File: config.mk
export PLATFORM = asap7
export DESIGN_NAME = frame_map
export DESIGN_NICKNAME = d
export VERILOG_FILES = /design/src/rtl/frame_pkg.sv /design/src/rtl/frame_pos_cnt.sv /design/src/rtl/frame_map.sv
export SDC_FILE = /design/constraint.sdc
export NUM_CORES = 1
export LEC_CHECK = 0
export BUFFER_PORTS_ARGS = -buffer_cell BUFx2_ASAP7_75t_R
export CELL_PAD_IN_SITES_DETAIL_PLACEMENT = 2
export CELL_PAD_IN_SITES_GLOBAL_PLACEMENT = 2
export CORE_UTILIZATION = 38
export CORNER = TC
export CTS_CLUSTER_SIZE = 25
export DETAILED_ROUTE_END_ITERATION = 8
export GPL_ROUTABILITY_DRIVEN = 0
export PLACE_DENSITY = 0.9
export SYNTH_ARGS = -nofsm -noshare
export SYNTH_HDL_FRONTEND = slang
export SYNTH_HIERARCHICAL = 1
export SYNTH_MINIMUM_KEEP_SIZE = 0
export SYNTH_SLANG_ARGS = --single-unit
File: constraint.sdc
# times in ps, capacitances in fF
create_clock -name i_clk -period 500 [get_ports i_clk]
set_clock_uncertainty 15 [all_clocks]
set_input_delay 50 -clock i_clk [delete_from_list [all_inputs] [get_ports i_clk]]
set_output_delay 50 -clock i_clk [all_outputs]
set_load 2 [all_outputs]
File: src/rtl/frame_pkg.sv
// Shared frame-format definitions for the line-side frame mapper and the
// receiver demapper: geometry, column bounds, FAS byte values and a helper
// that classifies a (row, col) position into the kind of byte it carries.
package frame_pkg;

  localparam int P_ROWS    = 4;
  localparam int P_COLS    = 1041;
  localparam int P_OH_COLS = 16;

  localparam int ROW_W = 2;
  localparam int COL_W = 11;

  localparam logic [ROW_W-1:0] ROW_LAST = 2'd3;
  localparam logic [COL_W-1:0] COL_LAST = 11'd1040;

  localparam logic [COL_W-1:0] PYLD_COL_FIRST = 11'd16;
  localparam logic [COL_W-1:0] PYLD_COL_LAST  = 11'd1039;
  localparam logic [COL_W-1:0] STUFF_COL      = 11'd1040;
  localparam logic [COL_W-1:0] ARQ_COL        = 11'd6;

  // FAS occupies row 0: three bytes of FAS_BYTE_A then three of FAS_BYTE_B.
  localparam logic [COL_W-1:0] FAS_A_LAST_COL = 11'd2;
  localparam logic [COL_W-1:0] FAS_B_LAST_COL = 11'd5;
  localparam logic [7:0]       FAS_BYTE_A     = 8'hF6;
  localparam logic [7:0]       FAS_BYTE_B     = 8'h28;
  localparam logic [7:0]       ARQ_ON_BYTE    = 8'hFF;
  localparam logic [7:0]       ZERO_BYTE      = 8'h00;

  typedef enum logic [2:0] {
    COL_FAS_A = 3'd0,
    COL_FAS_B = 3'd1,
    COL_ARQ   = 3'd2,
    COL_OH    = 3'd3,
    COL_PYLD  = 3'd4,
    COL_STUFF = 3'd5
  } col_class_e;

  function automatic logic is_pyld_col(input logic [COL_W-1:0] col);
    return (col >= PYLD_COL_FIRST) && (col <= PYLD_COL_LAST);
  endfunction

  function automatic col_class_e col_class(input logic [ROW_W-1:0] row,
                                           input logic [COL_W-1:0] col);
    col_class_e cls;
    if (is_pyld_col(col)) begin
      cls = COL_PYLD;
    end else if (col == STUFF_COL) begin
      cls = COL_STUFF;
    end else if ((row == 2'd0) && (col <= FAS_A_LAST_COL)) begin
      cls = COL_FAS_A;
    end else if ((row == 2'd0) && (col <= FAS_B_LAST_COL)) begin
      cls = COL_FAS_B;
    end else if ((row == 2'd0) && (col == ARQ_COL)) begin
      cls = COL_ARQ;
    end else begin
      cls = COL_OH;
    end
    return cls;
  endfunction

endpackage

File: src/rtl/frame_pos_cnt.sv
// Row/column position counter for the frame mapper. Holds the position of
// the next byte to emit; advances by one column when i_adv is high, wrapping
// the last column to 0 with a row increment and the last row back to 0.
// Ports:
//   i_clk, i_rst_n : clock, asynchronous active-low reset
//   i_adv          : advance the position this cycle
//   o_row, o_col   : current position (registered)
module frame_pos_cnt
  import frame_pkg::*;
(
  input  logic             i_clk,
  input  logic             i_rst_n,
  input  logic             i_adv,
  output logic [ROW_W-1:0] o_row,
  output logic [COL_W-1:0] o_col
);

  logic [ROW_W-1:0] row_q, row_d;
  logic [COL_W-1:0] col_q, col_d;

  // Next position: increment column, wrap into the next row at the end.
  always_comb begin
    row_d = row_q;
    col_d = col_q;
    if (i_adv) begin
      if (col_q == COL_LAST) begin
        col_d = 11'd0;
        if (row_q == ROW_LAST) begin
          row_d = 2'd0;
        end else begin
          row_d = row_q + 2'd1;
        end
      end else begin
        col_d = col_q + 11'd1;
        row_d = row_q;
      end
    end else begin
      row_d = row_q;
      col_d = col_q;
    end
  end

  // Position register.
  always_ff @(posedge i_clk or negedge i_rst_n) begin
    if (!i_rst_n) begin
      row_q <= 2'd0;
      col_q <= 11'd0;
    end else begin
      row_q <= row_d;
      col_q <= col_d;
    end
  end

  assign o_row = row_q;
  assign o_col = col_q;

endmodule

File: src/rtl/frame_map.sv
// Frame mapper: builds the 4 x 1041 line frame from FAS/ARQ overhead, the
// client payload stream and a stuff column, and presents it one byte per
// emit cycle on a registered output with its row/column tag.
// Ports:
//   i_clk, i_rst_n                       : clock, asynchronous active-low reset
//   i_pyld_data/_valid, o_pyld_data_ready : client byte stream handshake
//   i_arq_en, i_arq_en_valid              : ARQ enable and its qualifier
//   i_line_ready                          : line side can take a byte
//   o_frame_data/_valid/_fas              : line byte, valid, frame-start flag
//   o_row_cnt, o_col_cnt                  : position of the byte on o_frame_data
module frame_map
  import frame_pkg::*;
(
  input  logic             i_clk,
  input  logic             i_rst_n,
  input  logic [7:0]       i_pyld_data,
  input  logic             i_pyld_data_valid,
  output logic             o_pyld_data_ready,
  input  logic             i_arq_en,
  input  logic             i_arq_en_valid,
  input  logic             i_line_ready,
  output logic [7:0]       o_frame_data,
  output logic             o_frame_data_valid,
  output logic             o_frame_data_fas,
  output logic [ROW_W-1:0] o_row_cnt,
  output logic [COL_W-1:0] o_col_cnt
);

  logic [ROW_W-1:0] pos_row_s;
  logic [COL_W-1:0] pos_col_s;
  logic             pyld_col_s;
  logic             emit_s;
  logic             arq_eff_s;
  logic [7:0]       byte_s;
  col_class_e       cls_s;

  logic             arq_en_q, arq_en_d;
  logic [7:0]       frame_data_q, frame_data_d;
  logic             frame_valid_q, frame_valid_d;
  logic             fas_q, fas_d;
  logic [ROW_W-1:0] row_out_q, row_out_d;
  logic [COL_W-1:0] col_out_q, col_out_d;

  frame_pos_cnt u_pos (
    .i_clk   (i_clk),
    .i_rst_n (i_rst_n),
    .i_adv   (emit_s),
    .o_row   (pos_row_s),
    .o_col   (pos_col_s)
  );

  // Ready depends only on the registered position and line back-pressure, so
  // the client may wait for ready before raising valid without deadlock.
  assign pyld_col_s        = is_pyld_col(pos_col_s);
  assign o_pyld_data_ready = i_line_ready & pyld_col_s;
  // Overhead and stuff columns never wait on the client.
  assign emit_s            = i_line_ready & (~pyld_col_s | i_pyld_data_valid);
  assign cls_s             = col_class(pos_row_s, pos_col_s);

  // Byte selection and ARQ latch; a same-cycle ARQ update bypasses the latch.
  always_comb begin
    arq_eff_s = arq_en_q;
    arq_en_d  = arq_en_q;
    byte_s    = ZERO_BYTE;
    if (i_arq_en_valid) begin
      arq_eff_s = i_arq_en;
      arq_en_d  = i_arq_en;
    end else begin
      arq_eff_s = arq_en_q;
      arq_en_d  = arq_en_q;
    end
    case (cls_s)
      COL_FAS_A: byte_s = FAS_BYTE_A;
      COL_FAS_B: byte_s = FAS_BYTE_B;
      COL_ARQ:   byte_s = arq_eff_s ? ARQ_ON_BYTE : ZERO_BYTE;
      COL_PYLD:  byte_s = i_pyld_data;
      COL_STUFF: byte_s = ZERO_BYTE;
      COL_OH:    byte_s = ZERO_BYTE;
      default:   byte_s = ZERO_BYTE;
    endcase
  end

  // Output stage: capture the byte and its tag on emit, otherwise hold.
  always_comb begin
    frame_data_d  = frame_data_q;
    frame_valid_d = 1'b0;
    fas_d         = 1'b0;
    row_out_d     = row_out_q;
    col_out_d     = col_out_q;
    if (emit_s) begin
      frame_data_d  = byte_s;
      frame_valid_d = 1'b1;
      fas_d         = (pos_row_s == 2'd0) && (pos_col_s == 11'd0);
      row_out_d     = pos_row_s;
      col_out_d     = pos_col_s;
    end else begin
      frame_data_d  = frame_data_q;
      frame_valid_d = 1'b0;
      fas_d         = 1'b0;
      row_out_d     = row_out_q;
      col_out_d     = col_out_q;
    end
  end

  // Output and ARQ registers.
  always_ff @(posedge i_clk or negedge i_rst_n) begin
    if (!i_rst_n) begin
      arq_en_q      <= 1'b0;
      frame_data_q  <= 8'h00;
      frame_valid_q <= 1'b0;
      fas_q         <= 1'b0;
      row_out_q     <= 2'd0;
      col_out_q     <= 11'd0;
    end else begin
      arq_en_q      <= arq_en_d;
      frame_data_q  <= frame_data_d;
      frame_valid_q <= frame_valid_d;
      fas_q         <= fas_d;
      row_out_q     <= row_out_d;
      col_out_q     <= col_out_d;
    end
  end

  assign o_frame_data       = frame_data_q;
  assign o_frame_data_valid = frame_valid_q;
  assign o_frame_data_fas   = fas_q;
  assign o_row_cnt          = row_out_q;
  assign o_col_cnt          = col_out_q;

endmodule
==> key figures, run 1 <==
Status
  – Status: finished, violations left
  – Failing checks: negative hold slack

Clocking
  – Level count of the clock H-tree: 2
  – Clk buf depth: 2
  – CTS root buf: BUFx2
  – Clock Sinks: 37
  – Cts repair resizes: 0
  – Clock Latency Late Sink: 54 ps
  – TritonCTS clock tree: done
  – Total CTS buffers: 5
  – Clock transition at path regs: 37 ps

Floorplanning
  – Die height: 10.7 um
  – Die ar.: 114 sq um
  – Rows: 31
  – Core box area: 71.9 sq um
  – DIE WIDTH: 10.7 um
  – Starting Density: 39.6%
  – Top-level port count: 38

Synthesis
  – Main synth FF type: DFFASRHQNx1
  – Ys Warns: 33
  – Asr flop ratio synth: 100%
  – Synth Instances: 192
  – Syn avg cell area: 0.148 sq um
  – Count leader, synth: INVx1
  – Largest area contributor in the netlist: DFFASRHQNx1
  – Mapped cell area: 28.5 sq um
  – #FFs+latches synth: 37
  – Post-synth top cells: INVx1 (41), DFFASRHQNx1 (37), AND2x2 (15)
  – Area share of the largest cell type after synthesis: 49.3%
  – Sequential fraction of the synthesis area: 49.3%
  – Unique masters post-synth: 33
  – Synth area leaders: DFFASRHQNx1 (49%), INVx1 (6.3%), AND2x2 (4.6%)

Route
  – M3 routed WL: 292 um
  – Routed via count: 1991
  – Vias/cell: 5.93
  – DRT iter0 DRCs: 58
  – Max layer used: M5
  – Wirelength per Cell: 1.72 um
  – Wl on M2: 220 um
  – First drt pass iteration count: 4
  – WL final: 577 um
  – WL M4: 37 um
  – Routed Antenna Nets: 0
  – Remaining routing DRC violations: 0

Place
  – I/O Buffers: 37
  – Placed cell area: 33.6 sq um
  – Post-DP HPWL: 433 um

Min path
  – Worst hold path type: in2async

Setup path
  – Critical Path RT: 523 ps
  – Setup crit end kind: register
  – Crit Path Category: reg2reg
  – Crit-path max FO: 18
  – Worst Setup Start Kind: register
  – Critical path arrival: 445 ps

Timing
  – Setup_tns: 0 ps
  – RSZ-0062 raised after global routing: no
  – Smallest hold slack: -2.83 ps
  – Fin crit period: 423 ps
  – Final setup fails: 0
  – Count of pins over their slew limit: 0
  – Relative slew margins: 43.6%
  – Final period util: 84.5%
  – Final hold vios: 2
  – Max Clock Freq: 2370 MHz
  – Worst slew pin tran: 181 ps

Global routing
  – Gr usage total: 6.59%
  – GRT overflow: 0
  – Via count of the first global-routing pass: 1958
  – Largest net degree at the start of global routing: 38
  – First-pass GRT wire length: 939 um

Cells and area
  – Ant. Diodes: 0
  – Share of cells above drive strength 1: 34.3%
  – Final nets: 287
  – Area Growth Syn to Fin: 22.4%
  – Design area: 34.8 sq um

Flow run
  – MaxCap Viol Count: 0

Power
  – Leakage: 21.0 nW
  – Peak VDD IR: 0.00177 V
  – PD cells: 9160 nW/um^2
cell type report:
cell class / instances / area (sq um)
clock buffers: 8 / 0.846
well taps: 62 / 1.81
flip-flops and latches: 37 / 14.0
inverters: 45 / 2.06
fillers: 497 / 37.0
repair buffers: 44 / 3.22
tie cells: 37 / 1.62
multi-input cells: 103 / 11.3
worst paths after layout:
path	from	end	slack, ps	cells after the start
min in group i_clk	i_arq_en	arq_en_q	6	3
worst max register to register	u_pos/o_col[4]	u_pos/o_col[7]	77	9
worst min-delay path	i_rst_n	o_frame_data[5]	-3	1
max in group asynchronous	i_rst_n	o_frame_data[2]	423	1
worst max-delay path	u_pos/o_col[4]	u_pos/o_col[7]	77	9
worst min register to register	o_frame_data[1]	o_frame_data[1]	40	1
cell families after synthesis:
family	share of synthesized area [%]
compound gates	16.9
simple gates	17.5
buf+inv	10.8
flops	49.3
other cells	0.307
xor+xnor	5.23
cells in the final DEF (no fill, tap or decap):
cell / count
DFFASRHQNx1: 37
AND3x1: 2
OR3x1: 7
INVx2: 3
INVx1: 41
AOI211x1: 1
XNOR2x1: 3
OR2x2: 2
AND4x1: 4
AO21x2: 7
OR4x2: 1
OR5x1: 2
NOR3x1: 1
OA21x2: 4
BUFx2: 49
NAND2x1: 5
TIEHIx1: 37
AO21x1: 8
AOI21x1: 6
AND2x2: 15
BUFx10: 2
NOR2x1: 6
INVx4: 1
AO32x1: 1
AOI22x1: 8
OR4x1: 8
OA211x2: 2
AO31x2: 1
BUFx3: 1
XNOR2x2: 5
XOR2x2: 1
AO22x1: 1
OAI21x1: 2
report_power, final:
| part | switching (mW) | internal [mW] |
|---|---|---|
| registers | 0.0238 | 0.115 |
| logic | 0.0653 | 0.0567 |
| clock network | 0.0291 | 0.0288 |
flip-flops by register name, summed over array words and instances (netlist names):
signal              flops
o_col_cnt              11
u_pos/o_col            11
o_frame_data            8
o_row_cnt               2
u_pos/o_row             2
arq_en_q                1
o_frame_data_fas        1
o_frame_data_valid      1
per-stage QoR:
stage | utilization (%) | hold slack [ps] | total power [mW] | instances | worst slack, ps
after floorplan | - | 13.8 | 0.234 | 227 | 88.0
after global placement | 46.7 | 41.9 | 0.261 | 322 | 86.6
after detailed placement | 46.7 | 42.1 | 0.264 | 322 | 78.8
after CTS | 48.1 | 0.146 | 0.320 | 332 | 79.0
after global routing | 48.5 | 4.08 | 0.332 | 336 | 67.6
final | 48.5 | -2.83 | 0.319 | 336 | 77.4
per-layer routing:
metal,up-vias,global-route usage [%]
M7,-,0
M6,0,0
M5,0,2.96
M4,31,1.73
M3,101,12.9
M2,1118,14.7
M1,741,-
worst max-delay path, stage by stage (launching register included):
cell and delay [ps]:
DFFASRHQNx1 88, INVx2 17, OR4x2 58, OR3x1 40, AO31x2 29, INVx4 19
INVx2 14, OR5x1 62, OR4x1 47, XNOR2x1 14
repair_timing:
action                                 4_1_cts  5_1_grt
hold buffers                                 2        4
setup buffers                                0        0
endpoints found under the hold margin        2        4
No activity file was read; power rests on OpenSTA's default activity.
==> inputs of run 2 (changes only) <==
Clock period 500 ps to 390 ps, I/O delays scaled along.
==> run 2 against run 1 <==
Net effect:
- the run now ends clean
- flip-flop and latch count is the same
- largest cell class unchanged
- total power rose by 31%
- combinational power grew 39%
==> key figures, run 2 (synthesis gave the netlist of run 1 again) <==
Clocking
  – TritonCTS clock tree: done
  – Setup Buffers After CTS: 0
  – Level count of the clock H-tree: 2
  – Total CTS buffers: 5
  – Cts hold-fix bufs: 9
  – Clock transition at path regs: 37 ps
  – CTS root buf: BUFx2
  – Clock Latency Late Sink: 54 ps
  – Clk buf depth: 2
  – Clock Sinks: 37
  – Cts repair resizes: 0

Status
  – Status: completed

Route
  – Remaining routing DRC violations: 0
  – WL M4: 34 um
  – DRT iter0 DRCs: 45
  – Routed Antenna Nets: 0
  – Wirelength per Cell: 1.81 um
  – Vias/cell: 5.86
  – M3 routed WL: 328 um
  – Routed via count: 2026
  – WL final: 626 um
  – First drt pass iteration count: 2
  – Wl on M2: 234 um

Global routing
  – First-pass GRT wire length: 1020 um
  – Largest net degree at the start of global routing: 38
  – GRT overflow: 0
  – Via count of the first global-routing pass: 2114
  – Gr usage total: 7.21%

Setup path
  – Critical Path RT: 413 ps
  – Critical path arrival: 399 ps
  – Setup crit end kind: register
  – CP delay by family, top: buffers and inverters
  – Most used cell, CP: BUFx3
  – CP Buf/Inv Count: 3
  – CP peak stage delay: 78 ps
  – Crit Path Category: reg2reg
  – Crit-path cells: INVx1 -> OR4x2 -> BUFx3 -> OAI21x1 -> AO31x2 -> BUFx3 -> OR2x2 -> OA21x2
  – Crit path max-delay cell type: DFFASRHQNx1
  – Timing startpoint of the critical path: u_pos/o_col[8]
  – Crit-path max FO: 28
  – RR Startpoint: u_pos/o_col[8]
  – Worst Setup Start Kind: register

Place
  – I/O Buffers: 37
  – Post-DP HPWL: 479 um
  – Place WS: 13.0 ps

Cells and area
  – Final nets: 297
  – Share of cells above drive strength 1: 36.6%
  – Area Growth Syn to Fin: 25.5%
  – Most common cell after layout, fill and taps aside: BUFx2
  – Commonest non-fill, non-tap cells in the layout: BUFx2 (52), INVx1 (41), DFFASRHQNx1 (37), TIEHIx1 (37), AND2x2 (15)
  – Fillcell total: 492
  – Ant. Diodes: 0

Timing
  – RSZ-0062 raised after global routing: no
  – Max Clock Freq: 2660 MHz
  – Worst slew pin tran: 179 ps
  – Final period util: 96.5%
  – Final setup fails: 0
  – Fin crit period: 376 ps
  – Worst Slack Setup Final: 13.7 ps
  – Count of pins over their slew limit: 0
  – Final hold vios: 0
  – Relative slew margins: 44.2%
  – Setup_tns: 0 ps

Floorplanning
  – Starting Density: 39.6%
  – Top-level port count: 38
  – DIE WIDTH: 10.7 um
  – Die height: 10.7 um
  – Die ar.: 114 sq um
  – Core box area: 71.9 sq um
  – Rows: 31

Min path
  – Worst hold path type: in2async

Power
  – Final Power: 419 uW
  – PD cells: 11700 nW/um^2
  – Peak VDD IR: 0.00211 V
  – Leakage: 22.3 nW

Flow run
  – MaxCap Viol Count: 0
## run 2: changes by cell type in the layout (fill, tap and decap cells not counted)
cell,change
INVx2,-1
BUFx3,+6
INVx4,+2
BUFx2,+3
## run 2: cell type report
cell class	instances	area [sq um]	share of cell area, %
flip-flops and latches	37	14.0	39.3
multi-input cells	103	11.3	31.6
repair buffers	54	4.04	11.3
inverters	45	2.08	5.84
well taps	62	1.81	5.06
tie cells	37	1.62	4.53
clock buffers	7	0.773	2.16
clock inverters	1	0.0875	0.245
## run 2: through the flow
step | utilization, % | area, sq um | hold WS, ps | std cells
4_1_cts | 49.6 | 35.6 | 0.273 | 345
5_1_grt | 49.7 | 35.7 | 3.76 | 346
3_3_place_gp | 47.5 | 34.1 | 41.9 | 328
3_5_place_dp | 47.5 | 34.1 | 42.4 | 328
2_1_floorplan | - | 30.0 | 2.84 | 227
6_report | 49.7 | 35.7 | 2.24 | 346
## run 2: metal layers
| layer | GRT usage (%) | share of wire [%] | vias up |
|---|---|---|---|
| M1 | - | - | 761 |
| M3 | 15.6 | 52 | 90 |
| M5 | 2.85 | 4.5 | 0 |
| M6 | 0 | 0 | 0 |
| M2 | 14.8 | 37 | 1144 |
| M4 | 1.73 | 5.4 | 31 |
| M7 | 0 | 0 | - |
## run 2: final timing paths
path                                        end  slack [ps]  depth (start not counted)
worst max register to register     o_col_cnt[0]          14                          8
worst min register to register  o_frame_data[6]          41                          1
worst min-delay path            o_frame_data[3]           2                          2
min in group i_clk                     arq_en_q           6                          4
worst max-delay path               o_col_cnt[0]          14                          8
max in group asynchronous       o_frame_data[2]         309                          2
## run 2: worst reg2reg max path, stage by stage (launching register included)
cell and delay (ps):
DFFASRHQNx1 78, INVx1 21, OR4x2 50, BUFx3 25
OAI21x1 20, AO31x2 31, BUFx3 53, OR2x2 46
OA21x2 21
## run 2: where the power goes
group	total, mW	switching (mW)	leakage, nW	internal, mW
clock	0.0753	0.0396	1.06	0.0357
sequential	0.173	0.0253	6.62	0.148
combinational	0.170	0.0917	14.6	0.0788
total	0.419	0.157	22.3	0.262
==> inputs of run 3 (changes only) <==
Settings changed: CELL_PAD_IN_SITES_DETAIL_PLACEMENT 2 to 1, CELL_PAD_IN_SITES_GLOBAL_PLACEMENT 2 to 1, CORE_UTILIZATION 38 to 40, PLACE_DENSITY 0.9 to 0.82.
==> run 3 against run 2 <==
Net effect:
- hold slack improved by 2.6 ps
- count of clock-buffer cells in the layout did not move
- utilization rose by 3.2 points
- first-iteration DRC count rose by 4.4%
- total power rose by 0.43%
- largest power group is now combinational logic
- highest routed layer unchanged
==> key figures, run 3 (synthesis gave the netlist of run 1 again) <==
Route
  – First drt pass iteration count: 4
  – Wirelength per Cell: 1.54 um
  – Remaining routing DRC violations: 0
  – Vias/cell: 5.74
  – Routed Antenna Nets: 0
  – DRT iter0 DRCs: 47
  – Routed via count: 1986
  – WL final: 534 um

Global routing
  – GRT overflow: 0
  – Via count of the first global-routing pass: 1877
  – Largest net degree at the start of global routing: 38
  – Gr usage total: 6.23%
  – First-pass GRT wire length: 864 um

Timing
  – Final setup fails: 0
  – Max Clock Freq: 2640 MHz
  – Setup_tns: 0 ps
  – Relative slew margins: 49.2%
  – Worst slew pin tran: 163 ps
  – Count of pins over their slew limit: 0
  – Final hold vios: 0
  – Final period util: 97.2%
  – Fin crit period: 379 ps
  – Smallest hold slack: 4.84 ps

Cells and area
  – Most common cell after layout, fill and taps aside: BUFx2
  – Design area: 35.8 sq um
  – Sequential standard cell area: 14.0 sq um
  – Final Util: 52.9%
  – Multi-input gate area: 11.3 sq um
  – Commonest non-fill, non-tap cells in the layout: BUFx2 (52), INVx1 (40), DFFASRHQNx1 (37), TIEHIx1 (37), AND2x2 (15)
  – Area Growth Syn to Fin: 25.9%
  – Final Non-Filler Cells: 346
  – Final nets: 299
  – Fillcell total: 501
  – Share of cells above drive strength 1: 37.4%
  – Ant. Diodes: 0

Floorplanning
  – Rows: 30
  – Core box area: 67.8 sq um
  – Starting Density: 42.0%
  – Die height: 10.4 um
  – Top-level port count: 38
  – Die ar.: 109 sq um
  – DIE WIDTH: 10.4 um

Min path
  – Hold endpoint: arq_en_q
  – Hold Path Origin: i_arq_en_valid
  – Worst hold path type: in2reg
  – Hold Path Depth: 4

Clocking
  – Level count of the clock H-tree: 2
  – Clock transition at path regs: 36 ps
  – Clock Sinks: 37
  – TritonCTS clock tree: done
  – Clk buf depth: 2
  – CTS root buf: BUFx2
  – Total CTS buffers: 5
  – Clock Latency Late Sink: 54 ps

Setup path
  – Critical path arrival: 403 ps
  – Critical Path RT: 414 ps
  – Register-to-register setup slack: 11 ps
  – Crit-path max FO: 17
  – Reg2Reg Depth: 9
  – RR Startpoint: u_pos/o_col[8]
  – Setup crit end kind: register
  – Worst Setup Start Kind: register
  – Crit Path Category: reg2reg
  – R2R Path End: u_pos/o_row[0]

Place
  – I/O Buffers: 37
  – Placed cell area: 34.0 sq um
  – Post-DP HPWL: 399 um
  – Placed Cells: 325

Power
  – Peak VDD IR: 0.00209 V
  – Leakage: 22.4 nW
  – PD cells: 11700 nW/um^2

Status
  – Status: completed

Flow run
  – MaxCap Viol Count: 0
==> run 3: layer usage <==
| layer | vias up | routed length [um] | track usage (%) |
|---|---|---|---|
| M2 | 1087 | 205 | 13.6 |
| M7 | - | 0 | 0 |
| M6 | 0 | 0 | 0 |
| M5 | 0 | 30 | 3.00 |
| M3 | 97 | 260 | 12.2 |
| M4 | 35 | 38 | 1.66 |
| M1 | 767 | - | - |
==> run 3: final cells by class <==
class | instances | area share (%)
inverter | 45 | 5.86
timing repair buffer | 56 | 11.8
clock buffer | 7 | 2.16
tap | 60 | 4.88
tie | 37 | 4.52
multi-input combinational | 103 | 31.4
clock inverter | 1 | 0.244
sequential | 37 | 39.1
==> run 3: worst max path at each step <==
stage / startpoint / end / slack, ps / cells after the start
after floorplan: u_pos/o_col[4] / u_pos/o_col[10] / -9 / 10
after global placement: u_pos/o_col[8] / u_pos/o_col[10] / 17 / 9
after detailed placement: u_pos/o_col[8] / u_pos/o_col[10] / 12 / 9
after CTS: u_pos/o_col[8] / u_pos/o_row[0] / 9 / 9
after global routing: u_pos/o_col[8] / u_pos/o_row[1] / -0.8 / 9
final: u_pos/o_col[8] / u_pos/o_row[0] / 11 / 9
==> run 3: timing repair <==
item,CTS,global route
endpoints found under the setup margin,0,3
hold endpoints to repair,41,0
resized for setup,0,1
setup buffers,0,3
hold buffers,10,0
==> run 3: metrics by stage <==
step                      setup WS (ps)  power (mW)
after CTS                          8.60       0.417
after detailed placement           12.1       0.342
final                              11.1       0.421
after floorplan                   -8.79       0.300
after global routing             -0.763       0.436
after global placement             16.9       0.340
==> run 3: worst max-delay path: stages (launching register included) <==
cell,delay [ps]
DFFASRHQNx1,74
INVx1,20
OR4x2,52
OR3x1,37
AO31x2,26
INVx4,10
BUFx3,32
AND4x1,39
AND3x1,32
XNOR2x2,26
==> run 3: where the power goes <==
part | leakage [nW] | switching [mW] | total (mW) | internal [mW]
logic | 14.8 | 0.0921 | 0.175 | 0.0827
registers | 6.62 | 0.0230 | 0.171 | 0.148
clock network | 1.06 | 0.0392 | 0.0749 | 0.0357
